$ cat config.mk
export PLATFORM = ihp-sg13g2
export DESIGN_NAME = serial_rx_align
export DESIGN_NICKNAME = d
export VERILOG_FILES = /design/src/rtl/psp_pkg.sv /design/src/rtl/serial_shift8.sv /design/src/rtl/serial_rx_align.sv
export SDC_FILE = /design/constraint.sdc
export NUM_CORES = 1
export LEC_CHECK = 0
export ABC_AREA = 1
export CORE_MARGIN = 25
export CORE_UTILIZATION = 30
export DETAILED_ROUTE_END_ITERATION = 12
export DONT_BUFFER_PORTS = 1
export GPL_ROUTABILITY_DRIVEN = 0
export GPL_TIMING_DRIVEN = 0
export HOLD_SLACK_MARGIN = 0.12
export MAX_ROUTING_LAYER = Metal4
export PLACE_DENSITY_LB_ADDON = 0.1
export RECOVER_POWER = 100
export SLEW_MARGIN = 20
export SYNTH_ARGS = -nofsm -noshare
export SYNTH_HDL_FRONTEND = slang
export SYNTH_SLANG_ARGS = --single-unit
$ cat constraint.sdc
create_clock -name clk -period 1.3 [get_ports clk]
set_input_delay 0.065 -clock clk [delete_from_list [all_inputs] [get_ports clk]]
set_output_delay 0.065 -clock clk [all_outputs]
set_load 0.05 [all_outputs]
$ cat src/rtl/psp_pkg.sv
// Shared definitions for the parallel/serial link: comma character, word
// width and receiver state encodings. Used by both ends of the link.
package psp_pkg;

  localparam int WORD_W = 8;

  // K28.5-style idle/alignment character
  localparam logic [WORD_W-1:0] COMMA_K28_5 = 8'hBC;

  // Receiver alignment state encodings
  localparam logic [1:0] ST_HUNT   = 2'd0;
  localparam logic [1:0] ST_VERIFY = 2'd1;
  localparam logic [1:0] ST_LOCKED = 2'd2;

  typedef enum logic [1:0] {
    HUNT   = ST_HUNT,
    VERIFY = ST_VERIFY,
    LOCKED = ST_LOCKED
  } rx_state_e;

  // True when a word is the idle/alignment character
  function automatic logic is_comma(input logic [WORD_W-1:0] word);
    return word == COMMA_K28_5;
  endfunction

endpackage

$ cat src/rtl/serial_shift8.sv
// Serial-in shifter producing the 8-bit lookahead window nxt (the word that
// the shift register will hold after this edge) and its comma comparison.
// Only the 7 history bits are stored: the oldest bit of a full 8-bit shifter
// has already left the comparison window by the time it could be read.
module serial_shift8
  import psp_pkg::*;
(
  input  logic              clk,
  input  logic              reset,
  input  logic              data_serial_in,
  output logic [WORD_W-1:0] nxt,
  output logic              comma_match
);

  logic [WORD_W-2:0] shreg_reg;

  // Newest bit enters at the LSB, so the stream is assembled MSB first
  assign nxt         = {shreg_reg, data_serial_in};
  assign comma_match = is_comma(nxt);

  // Bit history; cleared to zero, which can never look like a comma
  always_ff @(posedge clk or negedge reset) begin
    if (!reset) begin
      shreg_reg <= '0;
    end else begin
      shreg_reg <= nxt[WORD_W-2:0];
    end
  end

endmodule

$ cat src/rtl/serial_rx_align.sv
// Word-aligning serial receiver. Hunts for the comma at every bit position,
// verifies LOCK_COUNT consecutive aligned commas, then delivers data words
// at every 8-bit boundary, treating commas as idle slots.
module serial_rx_align
  import psp_pkg::*;
#(
  parameter int LOCK_COUNT = 4
) (
  input  logic              clk,
  input  logic              reset,
  input  logic              data_serial_in,
  input  logic              hunt_req,
  output logic [WORD_W-1:0] parallel_data,
  output logic              valid_out,
  output logic              word_stb,
  output logic              locked
);

  // comma_cnt value at which the next aligned comma completes the lock
  localparam logic [3:0] LOCK_LAST = 4'(LOCK_COUNT - 1);

  rx_state_e         state_reg,     state_next;
  logic [2:0]        bit_cnt_reg,   bit_cnt_next;
  logic [3:0]        comma_cnt_reg, comma_cnt_next;
  logic [WORD_W-1:0] data_reg,      data_next;
  logic              valid_reg,     valid_next;
  logic              stb_reg,       stb_next;

  logic [WORD_W-1:0] nxt;
  logic              comma_match;
  logic              boundary;

  serial_shift8 u_shift (
    .clk            (clk),
    .reset          (reset),
    .data_serial_in (data_serial_in),
    .nxt            (nxt),
    .comma_match    (comma_match)
  );

  // The edge that samples the last bit of a word slot
  assign boundary = (bit_cnt_reg == 3'd7);

  // Next-state, counter and output-register logic
  always_comb begin
    state_next     = state_reg;
    bit_cnt_next   = bit_cnt_reg + 3'd1;
    comma_cnt_next = comma_cnt_reg;
    data_next      = data_reg;
    valid_next     = valid_reg;
    stb_next       = 1'b0;

    if (hunt_req) begin
      // Re-hunt overrides everything, including a capture or comma match
      // landing on this same edge; captured data is left in place.
      state_next     = HUNT;
      comma_cnt_next = 4'd0;
      valid_next     = 1'b0;
    end else begin
      unique case (state_reg)
        HUNT: begin
          if (comma_match) begin
            // Realign the word clock so this comma's LSB ends a slot
            bit_cnt_next   = 3'd0;
            comma_cnt_next = 4'd1;
            state_next     = VERIFY;
          end
        end
        VERIFY: begin
          if (boundary) begin
            if (comma_match) begin
              comma_cnt_next = comma_cnt_reg + 4'd1;
              if (comma_cnt_reg == LOCK_LAST) begin
                state_next = LOCKED;
              end
            end else begin
              // Data-pattern false match or broken run: start over
              comma_cnt_next = 4'd0;
              state_next     = HUNT;
            end
          end
        end
        LOCKED: begin
          if (boundary) begin
            stb_next = 1'b1;
            if (comma_match) begin
              valid_next = 1'b0;
            end else begin
              data_next  = nxt;
              valid_next = 1'b1;
            end
          end
        end
        default: begin
          state_next = HUNT;
        end
      endcase
    end
  end

  // State and output registers; reset clears everything at once
  always_ff @(posedge clk or negedge reset) begin
    if (!reset) begin
      state_reg     <= HUNT;
      bit_cnt_reg   <= 3'd0;
      comma_cnt_reg <= 4'd0;
      data_reg      <= '0;
      valid_reg     <= 1'b0;
      stb_reg       <= 1'b0;
    end else begin
      state_reg     <= state_next;
      bit_cnt_reg   <= bit_cnt_next;
      comma_cnt_reg <= comma_cnt_next;
      data_reg      <= data_next;
      valid_reg     <= valid_next;
      stb_reg       <= stb_next;
    end
  end

  assign parallel_data = data_reg;
  assign valid_out     = valid_reg;
  assign word_stb      = stb_reg;
  assign locked        = (state_reg == LOCKED);

endmodule

==> summary.log, run 1 <==
INFO  outcome        outcome=finished clean
INFO  timing         timing.clock.skew=0.00250ns
INFO  critical_path  worst_r2r_startpoint=state_reg[1]
INFO  synth          synth_warn=1
INFO  clock_tree     path_clk_slew=0.05ns
INFO  power          share_seq_of_total_power=0.715
INFO  critical_path  worst_setup_path_end_kind=flop
INFO  critical_path  timing.critical_path.required=1.38ns
INFO  clock_tree     cts_max_path_buffers=2
INFO  synth          synth_cells=122
INFO  floorplanning  die_x=134um
INFO  critical_path  cp_class=reg -> reg
INFO  timing         layout_min_cycle_time=1.21ns
INFO  drt            route.antenna.remaining_nets=0
INFO  global_routing grt_overflow=0
INFO  placed_design  detailedPlacementHpwl=2390um
INFO  clock_tree     clockRootBuffer=sg13g2_buf_4
INFO  floorplanning  initial_core_util=0.319
INFO  critical_path  cp-startpoint=state_reg[1]
INFO  drt            wl_metal2=1840um
INFO  drt            drt_pass1_iterations=3
INFO  synth          ys_types=19
INFO  timing         worst_pin_slew=0.282ns
INFO  final_layout   ff_latch_area=0.00128sqmm
INFO  timing         final.period_utilization=0.933
INFO  global_routing grt_pass1_wl=5040um
INFO  power          power.net_switching=0.306mW
INFO  final_layout   antenna_cells_inserted=0
INFO  final_layout   most_common_cell_after_layout_fill_and_taps_aside=sg13g2_nand2_1
INFO  final_layout   area_delta_synth_final=8.89%
INFO  power          static-leakage-power=276nW
INFO  placed_design  pre_cts_slack=-0.0787ns
INFO  drt            drt_drc_violations_left=0
INFO  floorplanning  std_cell_rows=21
INFO  floorplanning  fp.dieH=134um
INFO  critical_path  worst_ep_arrival_time=1.29ns
INFO  synth          synth_top_area_frac=0.606
INFO  floorplanning  num_io_pins=15
INFO  drt            wl_metal4=0um
INFO  hold_path      worst_hold_path_type=in -> reg
INFO  final_layout   largest_register_ff_count=8
INFO  placed_design  numPortBuffers=0
INFO  final_layout   final_net_count=143
INFO  timing         fmax=824MHz
INFO  floorplanning  taps=0
INFO  synth          synth_largest_area_cell=sg13g2_dfrbpq_1
INFO  drt            num_vias=762
INFO  clock_tree     clk-insertion-delay-late=0.19ns
INFO  timing         postLayoutSetupSlackWorst=0.0868ns
INFO  critical_path  rr_worst_depth=8
INFO  power          p_clk_frac=0.192
INFO  final_layout   most_frequent_cells_in_the_layout=32 x sg13g2_nand2_1, 25 x sg13g2_dfrbpq_1, 16 x sg13g2_inv_1
INFO  clock_tree     cts_made_buffers=5
INFO  floorplanning  core=0.00659sqmm
INFO  clock_tree     cts-htree-levels=2
INFO  drt            dr_wl_metal3=1490um
INFO  clock_tree     clock_tree_from_tritoncts=built
INFO  floorplanning  die_area=0.0179sqmm
INFO  final_layout   fraction_of_final_layout_cells_sized_beyond_drive_strength_1=0.151
INFO  timing         setup_total_negative_slack=0ns
INFO  power          combinationalPowerShare=0.093
INFO  drt            drt_iter0_drc=25
INFO  global_routing grt_max_degree=27
INFO  critical_path  crit_path_capture=parallel_data[5]
INFO  drt            postRouteWirelength=3320um
INFO  synth          ys_seq_area_frac=0.606
INFO  global_routing antenna_found_initial=0
INFO  synth          post_synth_main_area_contributors=sg13g2_dfrbpq_1 61%, sg13g2_nand2_1 11%, sg13g2_nor2_1 4.1%
INFO  global_routing grt_pass1_vias=824
INFO  clock_tree     clock_sinks=26
INFO  timing         report.final.slew_viol_count=0
INFO  final_layout   num-fill-cells=429
INFO  power          cell_internal_pwr=1.38mW
INFO  synth          mappedNetlistNets=126
INFO  flow_run       maxCapViolCount=0
INFO  power          cellPowerDensity=736mW/mm^2
INFO  final_layout   multi_input_area=711squm
INFO  power          netSwitchingFraction=0.181
INFO  synth          synth.ff_latch_count=26
INFO  critical_path  crit-reg2reg-capture=parallel_data[5]
INFO  power          vdd_drop_max=3.01mV
INFO  synth          synthesis.area=0.00210sqmm
INFO  drt            drt-wirelength-per-cell=23.9um
INFO  critical_path  worstPathMaxFanout=8
INFO  hold_path      worst_hold_startpoint=data_serial_in
INFO  critical_path  rrSetupSlack=0.09ns
INFO  global_routing track_usage=0.0366
INFO  critical_path  timing.critical_path.from_type=flop
INFO  timing         max_slew_headroom_at_the_worst_pin=0.888
INFO  synth          postSynthAreaPerCell=17.2squm
INFO  drt            vias_per_cell=5.48
INFO  timing         setup_violations=0
INFO  timing         final_hold_viol_count=0
INFO  timing         drv_fanout=0
==> through the flow <==
| step | util | cell area (sq um) | power (mW) | instances | hold slack [ns] |
|---|---|---|---|---|---|
| 6_report | 0.347 | 2290 | 1.69 | 139 | 0.166 |
| 5_1_grt | 0.347 | 2290 | 1.76 | 139 | 0.213 |
| 4_1_cts | 0.342 | 2250 | 1.70 | 134 | 0.167 |
| 3_5_place_dp | 0.320 | 2110 | 1.36 | 123 | 0.0987 |
| 3_3_place_gp | 0.319 | 2100 | 1.36 | 122 | 0.0988 |
| 2_1_floorplan | - | 2100 | 1.33 | 122 | 0.0972 |
==> cell usage after synthesis <==
master	n
sg13g2_a21oi_1	4
sg13g2_buf_8	1
sg13g2_dfrbpq_1	26
sg13g2_inv_1	14
sg13g2_inv_2	1
sg13g2_inv_4	1
sg13g2_mux2_1	1
sg13g2_mux2_2	3
sg13g2_nand2_1	32
sg13g2_nand2_2	4
sg13g2_nand3_1	4
sg13g2_nand4_1	2
sg13g2_nor2_1	12
sg13g2_nor2_2	2
sg13g2_nor2b_1	2
sg13g2_nor2b_2	2
sg13g2_nor3_1	3
sg13g2_o21ai_1	6
sg13g2_xnor2_1	2
==> power groups by stage <==
stage | clock network [mW] | registers (mW) | logic [mW]
after global routing | 0.369 | 1.21 | 0.179
after floorplan | 0 | 1.21 | 0.116
final | 0.324 | 1.20 | 0.157
after global placement | 0 | 1.22 | 0.138
after CTS | 0.340 | 1.20 | 0.156
after detailed placement | 0 | 1.22 | 0.137
==> what timing repair did <==
action / 4_1_cts / 5_1_grt
hold buffers: 3 / 0
pin swaps: 2 / 2
endpoints found under the hold margin: 33 / 0
resized for setup: 1 / 1
setup buffers: 1 / 1
setup endpoints to repair: 4 / 4
cloned: 0 / 0
==> area by class of cell <==
type | instances | share of cell area
Timing Repair Buffer | 10 | 0.0444
Sequential cell | 26 | 0.557
Inverter | 16 | 0.0412
Clock inverter | 2 | 0.00475
Buffer | 1 | 0.0103
Clock buffer | 5 | 0.0317
Multi-Input combinational cell | 79 | 0.311
==> per-layer routing <==
metal,up-vias,GRT usage,share of wire
Metal3,0,0.0441,0.45
Metal1,440,-,-
Metal4,0,0,0
Metal5,-,-,0
Metal2,322,0.0637,0.55
==> worst min path at each step <==
stage,endpoint,cells after the start
after floorplan,u_shift.shreg_reg[0],0
after global placement,u_shift.shreg_reg[0],0
after detailed placement,u_shift.shreg_reg[0],0
after CTS,state_reg[1],5
after global routing,state_reg[1],5
final,state_reg[1],5
==> critical path, stage by stage (launching register included) <==
cell and delay [ns]:
sg13g2_dfrbpq_2 0.22, sg13g2_inv_4 0.03, sg13g2_nor2_2 0.22, sg13g2_nand2_2 0.11, sg13g2_nor2_2 0.09, sg13g2_nand2_2 0.08
sg13g2_buf_8 0.09, sg13g2_buf_2 0.12, sg13g2_mux2_1 0.14
==> kinds of logic (layout without fill, tap and decap cells) <==
| kind of cell | count (synthesis) | after routing | share of synthesized area |
|---|---|---|---|
| AND/OR/NAND/NOR | 63 | 63 | 0.244 |
| flip-flops | 26 | 26 | 0.606 |
| buffers and inverters | 17 | 34 | 0.0561 |
| AO/OA/AOI/OAI | 10 | 10 | 0.0431 |
| multiplexers | 4 | 4 | 0.0371 |
| XOR/XNOR | 2 | 2 | 0.0138 |
No activity file was read; power rests on OpenSTA's default activity.
==> run 2, diff against run 1 <==
--- a/config.mk
+++ b/config.mk
@@ -11,7 +11,7 @@
 export DETAILED_ROUTE_END_ITERATION = 12
 export DONT_BUFFER_PORTS = 1
 export GPL_ROUTABILITY_DRIVEN = 0
-export GPL_TIMING_DRIVEN = 0
+export GPL_TIMING_DRIVEN = 1
 export HOLD_SLACK_MARGIN = 0.12
 export MAX_ROUTING_LAYER = Metal4
 export PLACE_DENSITY_LB_ADDON = 0.1
==> run 2 against run 1 <==
Compared with the run above: non-clock buffer count is 2 lower; clock power hardly changed; final area is 1.8% lower; register-to-register slack better by 0.12 ns; setup slack better by 0.10 ns; die area stayed put; global-route usage is 0.21 points higher; sequential power hardly changed.
==> summary.log, run 2 (synthesized netlist as in run 1, its figures left out) <==
INFO  clock_tree     cts-htree-levels=2
INFO  power          static-leakage-power=277nW
INFO  drt            drt-wirelength-per-cell=25.0um
INFO  clock_tree     cts_resized=0
INFO  clock_tree     cts_max_path_buffers=2
INFO  timing         drv_fanout=0
INFO  timing         final.period_utilization=0.853
INFO  critical_path  crit_path_capture=parallel_data[6]
INFO  global_routing grt_overflow=0
INFO  critical_path  critical_path_cell_count=9
INFO  drt            drt_pass1_iterations=4
INFO  timing         layout_min_cycle_time=1.11ns
INFO  final_layout   num-fill-cells=439
INFO  timing         final_hold_viol_count=0
INFO  placed_design  numPortBuffers=0
INFO  timing         report.final.slew_viol_count=0
INFO  critical_path  crit-reg2reg-capture=parallel_data[6]
INFO  floorplanning  initial_core_util=0.319
INFO  critical_path  worst_setup_path_end_kind=flop
INFO  drt            num_vias=793
INFO  power          netSwitchingFraction=0.183
INFO  global_routing metal4_layer_usage_reported_by_global_route=0
INFO  floorplanning  core=0.00659sqmm
INFO  critical_path  worstPathMaxFanout=7
INFO  global_routing grt_util_metal2=0.0668
INFO  floorplanning  fp.dieH=134um
INFO  clock_tree     clock_tree_from_tritoncts=built
INFO  final_layout   largest_register_ff_count=8
INFO  critical_path  worst_ep_arrival_time=1.17ns
INFO  global_routing grt-busiest-layer=Metal2
INFO  critical_path  cp_class=in -> reg
INFO  floorplanning  die_x=134um
INFO  drt            drt_drc_violations_left=0
INFO  critical_path  worst_path_max_delay_cell=sg13g2_dlygate4sd3_1
INFO  timing         postLayoutSetupSlackWorst=0.191ns
INFO  timing         worst_pin_slew=0.247ns
INFO  floorplanning  num_io_pins=15
INFO  final_layout   most_frequent_cells_in_the_layout=33 x sg13g2_nand2_1, 26 x sg13g2_dfrbpq_1, 16 x sg13g2_inv_1
INFO  final_layout   stdcell_area=0.00225sqmm
INFO  critical_path  cp-startpoint=data_serial_in
INFO  power          cellPowerDensity=751mW/mm^2
INFO  final_layout   antenna_cells_inserted=0
INFO  outcome        outcome=finished clean
INFO  global_routing track_usage=0.0388
INFO  global_routing grt_pass1_wl=5370um
INFO  timing         setup_violations=0
INFO  power          share_seq_of_total_power=0.715
INFO  critical_path  rrSetupSlack=0.21ns
INFO  final_layout   final_net_count=141
INFO  placed_design  detailed_place.area=0.00209sqmm
INFO  power          cell_internal_pwr=1.38mW
INFO  critical_path  timing.critical_path.required=1.37ns
INFO  timing         grt_setup_unrepaired=no
INFO  clock_tree     clock_sinks=26
INFO  drt            route.antenna.remaining_nets=0
INFO  timing         fmax=902MHz
INFO  global_routing antenna_found_initial=0
INFO  hold_path      worst_hold_path_type=in -> reg
INFO  critical_path  crit_buf_inv=3
INFO  critical_path  crit_path_cells=dlygate4sd3_1 > inv_1 > nand2_1 > nor2_1 > nand2_2 > nand2_2 > buf_1 > nand2_1 > o21ai_1
INFO  critical_path  rr_worst_depth=8
INFO  clock_tree     cts_made_buffers=5
INFO  drt            vias_per_cell=5.79
INFO  critical_path  worst_r2r_startpoint=u_shift.shreg_reg[0]
INFO  clock_tree     path_clk_slew=0.05ns
INFO  timing         setup_total_negative_slack=0ns
INFO  floorplanning  taps=0
INFO  placed_design  pre_cts_slack=0.225ns
INFO  clock_tree     clk-insertion-delay-late=0.20ns
INFO  critical_path  worst_path_largest_cell_delay=0.37ns
INFO  clock_tree     clockRootBuffer=sg13g2_buf_4
INFO  final_layout   area_delta_synth_final=6.90%
INFO  global_routing grt_pass1_vias=860
INFO  power          p_clk_frac=0.191
INFO  critical_path  timing.critical_path.from_type=input port
INFO  drt            postRouteWirelength=3430um
INFO  global_routing grt_max_degree=27
INFO  floorplanning  std_cell_rows=21
INFO  placed_design  detailedPlacementHpwl=2560um
INFO  final_layout   most_common_cell_after_layout_fill_and_taps_aside=sg13g2_nand2_1
INFO  global_routing grt_use_metal3=0.0470
INFO  power          power.net_switching=0.309mW
INFO  timing         max_slew_headroom_at_the_worst_pin=0.901
INFO  power          combinationalPowerShare=0.095
INFO  drt            drt_iter0_drc=31
INFO  timing         timing.clock.skew=0.00620ns
INFO  flow_run       maxCapViolCount=0
INFO  floorplanning  die_area=0.0179sqmm
INFO  power          vdd_drop_max=5.49mV
INFO  final_layout   fraction_of_final_layout_cells_sized_beyond_drive_strength_1=0.117
INFO  hold_path      worst_hold_startpoint=data_serial_in
INFO  critical_path  cpLargestDelayFamily=buffers and inverters
==> run 2: how the worst min path moves through the flow <==
| stage | to | slack (ns) | depth (start not counted) |
|---|---|---|---|
| after floorplan | u_shift.shreg_reg[0] | 0.1 | 0 |
| after global routing | state_reg[1] | 0.20 | 5 |
| after global placement | u_shift.shreg_reg[0] | 0.1 | 0 |
| final | state_reg[1] | 0.17 | 5 |
| after CTS | state_reg[1] | 0.18 | 5 |
| after detailed placement | u_shift.shreg_reg[0] | 0.1 | 0 |
==> run 2: power by group through the flow <==
stage | Clock, mW | Sequential, mW | Combinational [mW]
2_1_floorplan | 0 | 1.21 | 0.116
3_3_place_gp | 0 | 1.22 | 0.141
3_5_place_dp | 0 | 1.22 | 0.141
4_1_cts | 0.331 | 1.21 | 0.159
5_1_grt | 0.362 | 1.21 | 0.180
6_report | 0.322 | 1.21 | 0.160
==> run 2: cell type report <==
type / count / area, sq um / share of cell area
sequential: 26 / 1270 / 0.567
multi-input combinational: 79 / 704 / 0.313
inverter: 16 / 94.3 / 0.0420
timing repair buffer: 9 / 92.5 / 0.0412
clock buffer: 5 / 72.6 / 0.0323
clock inverter: 2 / 10.9 / 0.00484
==> run 2: repair_timing <==
| action | in CTS | in global routing |
|---|---|---|
| setup endpoints to repair | 0 | 0 |
| hold endpoints to repair | 33 | 0 |
| setup buffers | 0 | 0 |
| hold buffers | 3 | 0 |
==> run 2: per-layer routing <==
metal	vias to the layer above	wire length, um	share of wire
Metal3	4	1550	0.45
Metal5	-	0	0
Metal4	0	6	0.0017
Metal1	434	-	-
Metal2	355	1870	0.55
==> run 2: worst reg2reg max path: stages, from the launching register on <==
cell             delay [ns]
sg13g2_dfrbpq_1        0.21
sg13g2_inv_1           0.06
sg13g2_nand2_1         0.05
sg13g2_nor2_1          0.12
sg13g2_nand2_2         0.11
sg13g2_nand2_2         0.12
sg13g2_buf_1           0.17
sg13g2_nand2_1         0.08
sg13g2_o21ai_1         0.05
==> run 2: stage by stage <==
| step | instances | util | power [mW] | hold slack [ns] |
|---|---|---|---|---|
| after global placement | 123 | 0.318 | 1.36 | 0.0988 |
| after global routing | 137 | 0.341 | 1.76 | 0.204 |
| after floorplan | 122 | - | 1.33 | 0.0972 |
| after CTS | 133 | 0.338 | 1.70 | 0.176 |
| final | 137 | 0.341 | 1.69 | 0.171 |
| after detailed placement | 123 | 0.318 | 1.36 | 0.0986 |
==> run 3, diff against run 2 <==
--- a/config.mk
+++ b/config.mk
@@ -8,6 +8,7 @@
 export ABC_AREA = 1
 export CORE_MARGIN = 25
 export CORE_UTILIZATION = 30
+export CTS_BUF_LIST = sg13g2_buf_8
 export DETAILED_ROUTE_END_ITERATION = 12
 export DONT_BUFFER_PORTS = 1
 export GPL_ROUTABILITY_DRIVEN = 0
@@ -20,3 +21,4 @@
 export SYNTH_ARGS = -nofsm -noshare
 export SYNTH_HDL_FRONTEND = slang
 export SYNTH_SLANG_ARGS = --single-unit
+export TNS_END_PERCENT = 100
==> run 3 against run 2 <==
Compared with the run above: wire length decreased by 0.93%; first-iteration DRC count is 13% lower; non-clock buffer count unchanged; combinational power about the same; final cell count did not move; critical path depth stayed put; clock skew decreased by 0.0038 ns; via count is 0.38% higher.
==> summary.log, run 3 (synthesized netlist as in run 1, its figures left out) <==
INFO  outcome        outcome=finished clean
INFO  global_routing grt_pass1_wl=5330um
INFO  drt            drt_pass1_iterations=4
INFO  critical_path  crit_path_capture=parallel_data[6]
INFO  critical_path  rrSetupSlack=0.22ns
INFO  floorplanning  die_x=134um
INFO  final_layout   most_frequent_cells_in_the_layout=33 x sg13g2_nand2_1, 26 x sg13g2_dfrbpq_1, 16 x sg13g2_inv_1
INFO  clock_tree     clock_tree_from_tritoncts=built
INFO  global_routing grt_overflow=0
INFO  drt            postRouteWirelength=3400um
INFO  timing         setup_violations=0
INFO  hold_path      worst_hold_path_type=reg -> reg
INFO  drt            route.antenna.remaining_nets=0
INFO  clock_tree     post_cts_setup_repair_buffer_count=0
INFO  clock_tree     cts-htree-levels=2
INFO  timing         worst_pin_slew=0.245ns
INFO  critical_path  timing.critical_path.required=1.31ns
INFO  timing         report.final.slew_viol_count=0
INFO  clock_tree     clock_sinks=26
INFO  clock_tree     cts_hold_repair.buffers=3
INFO  placed_design  numPortBuffers=0
INFO  floorplanning  die_area=0.0179sqmm
INFO  clock_tree     cts_resized=0
INFO  power          vdd_drop_max=7.46mV
INFO  final_layout   area_delta_synth_final=9.06%
INFO  critical_path  worst_r2r_startpoint=u_shift.shreg_reg[0]
INFO  global_routing grt_util_metal2=0.0650
INFO  timing         fmax=862MHz
INFO  timing         drv_fanout=0
INFO  placed_design  place.detailed.instances=123
INFO  timing         grt_setup_unrepaired=no
INFO  timing         max_slew_headroom_at_the_worst_pin=0.902
INFO  timing         layout_min_cycle_time=1.16ns
INFO  critical_path  worst_setup_path_end_kind=flop
INFO  timing         postLayoutSetupSlackWorst=0.140ns
INFO  floorplanning  fp.dieH=134um
INFO  clock_tree     clockRootBuffer=sg13g2_buf_8
INFO  clock_tree     cts_made_buffers=5
INFO  global_routing track_usage=0.0385
INFO  clock_tree     path_clk_slew=0.03ns
INFO  final_layout   fraction_of_final_layout_cells_sized_beyond_drive_strength_1=0.117
INFO  placed_design  pre_cts_slack=0.225ns
INFO  final_layout   largest_register_ff_count=8
INFO  timing         final_hold_viol_count=0
INFO  placed_design  detailedPlacementHpwl=2560um
INFO  floorplanning  num_io_pins=15
INFO  floorplanning  core=0.00659sqmm
INFO  final_layout   fin_util=0.348
INFO  critical_path  crit-reg2reg-capture=parallel_data[6]
INFO  final_layout   multi_input_area=704squm
INFO  final_layout   num-fill-cells=438
INFO  drt            drt_iter0_drc=27
INFO  clock_tree     cts_max_path_buffers=2
INFO  drt            drt_drc_violations_left=0
INFO  floorplanning  std_cell_rows=21
INFO  flow_run       maxCapViolCount=0
INFO  critical_path  cp_class=in -> reg
INFO  power          cellPowerDensity=809mW/mm^2
INFO  critical_path  worst_ep_arrival_time=1.17ns
INFO  power          total_power=1.86mW
INFO  floorplanning  taps=0
INFO  global_routing grt_pass1_vias=852
INFO  global_routing grt_use_metal3=0.0478
INFO  timing         final.period_utilization=0.892
INFO  global_routing antenna_found_initial=0
INFO  global_routing metal4_layer_usage_reported_by_global_route=0
INFO  critical_path  worst_path_max_delay_cell=sg13g2_dlygate4sd3_1
INFO  final_layout   antenna_cells_inserted=0
INFO  timing         timing.clock.skew=0.00242ns
INFO  global_routing grt-busiest-layer=Metal2
INFO  final_layout   most_common_cell_after_layout_fill_and_taps_aside=sg13g2_nand2_1
INFO  final_layout   final_net_count=141
INFO  timing         setup_total_negative_slack=0ns
INFO  global_routing grt_max_degree=27
INFO  floorplanning  initial_core_util=0.319
INFO  drt            num_vias=796
INFO  critical_path  worst_path_largest_cell_delay=0.37ns
INFO  critical_path  crit_path_cells=dlygate4sd3_1 > inv_1 > nand2_1 > nor2_1 > nand2_2 > nand2_2 > buf_1 > nand2_1 > o21ai_1
INFO  critical_path  cp-startpoint=data_serial_in
INFO  critical_path  timing.critical_path.from_type=input port
INFO  clock_tree     clk-insertion-delay-late=0.14ns
INFO  drt            drt-wirelength-per-cell=24.8um
INFO  final_layout   instances_no_fill=137
INFO  critical_path  rr_worst_depth=8
INFO  critical_path  worstPathMaxFanout=7
INFO  final_layout   ff_latch_area=0.00127sqmm
INFO  power          static-leakage-power=276nW
INFO  drt            vias_per_cell=5.81
## run 3: critical path, delay by kind of cell
family	cells	cell delay [ns]
and+or+nand+nor	5	0.47
buffers and inverters	3	0.59
AOI/OAI and AO/OA	1	0.05
## run 3: worst min path at each step
stage / from / endpoint / slack [ns] / cells after the start
floorplan: data_serial_in / u_shift.shreg_reg[0] / 0.1 / 0
global placement: data_serial_in / u_shift.shreg_reg[0] / 0.1 / 0
detailed placement: data_serial_in / u_shift.shreg_reg[0] / 0.1 / 0
CTS: u_shift.shreg_reg[2] / u_shift.shreg_reg[3] / 0.22 / 0
global route: u_shift.shreg_reg[2] / u_shift.shreg_reg[3] / 0.22 / 0
finish: u_shift.shreg_reg[2] / u_shift.shreg_reg[3] / 0.22 / 0
## run 3: power by group
group / switching [mW] / total, mW / internal, mW
Combinational: 0.0902 / 0.158 / 0.0679
Clock: 0.196 / 0.485 / 0.289
Sequential: 0.0424 / 1.21 / 1.17
## run 3: stage by stage
| stage | area [sq um] | hold WS [ns] |
|---|---|---|
| finish | 2290 | 0.218 |
| global route | 2290 | 0.221 |
| CTS | 2270 | 0.219 |
| detailed placement | 2090 | 0.0986 |
| global placement | 2090 | 0.0988 |
| floorplan | 2100 | 0.0972 |
## run 3: area by class of cell
type | instances | share of cell area
flip-flops and latches | 26 | 0.555
multi-input cells | 79 | 0.307
clock buffers | 5 | 0.0514
repair buffers | 9 | 0.0403
inverters | 16 | 0.0411
clock inverters | 2 | 0.00475
## run 3: routing by layer
metal	vias to the layer above	routed length, um
Metal1	434	-
Metal2	358	1830
Metal3	4	1560
Metal4	0	6
Metal5	-	0
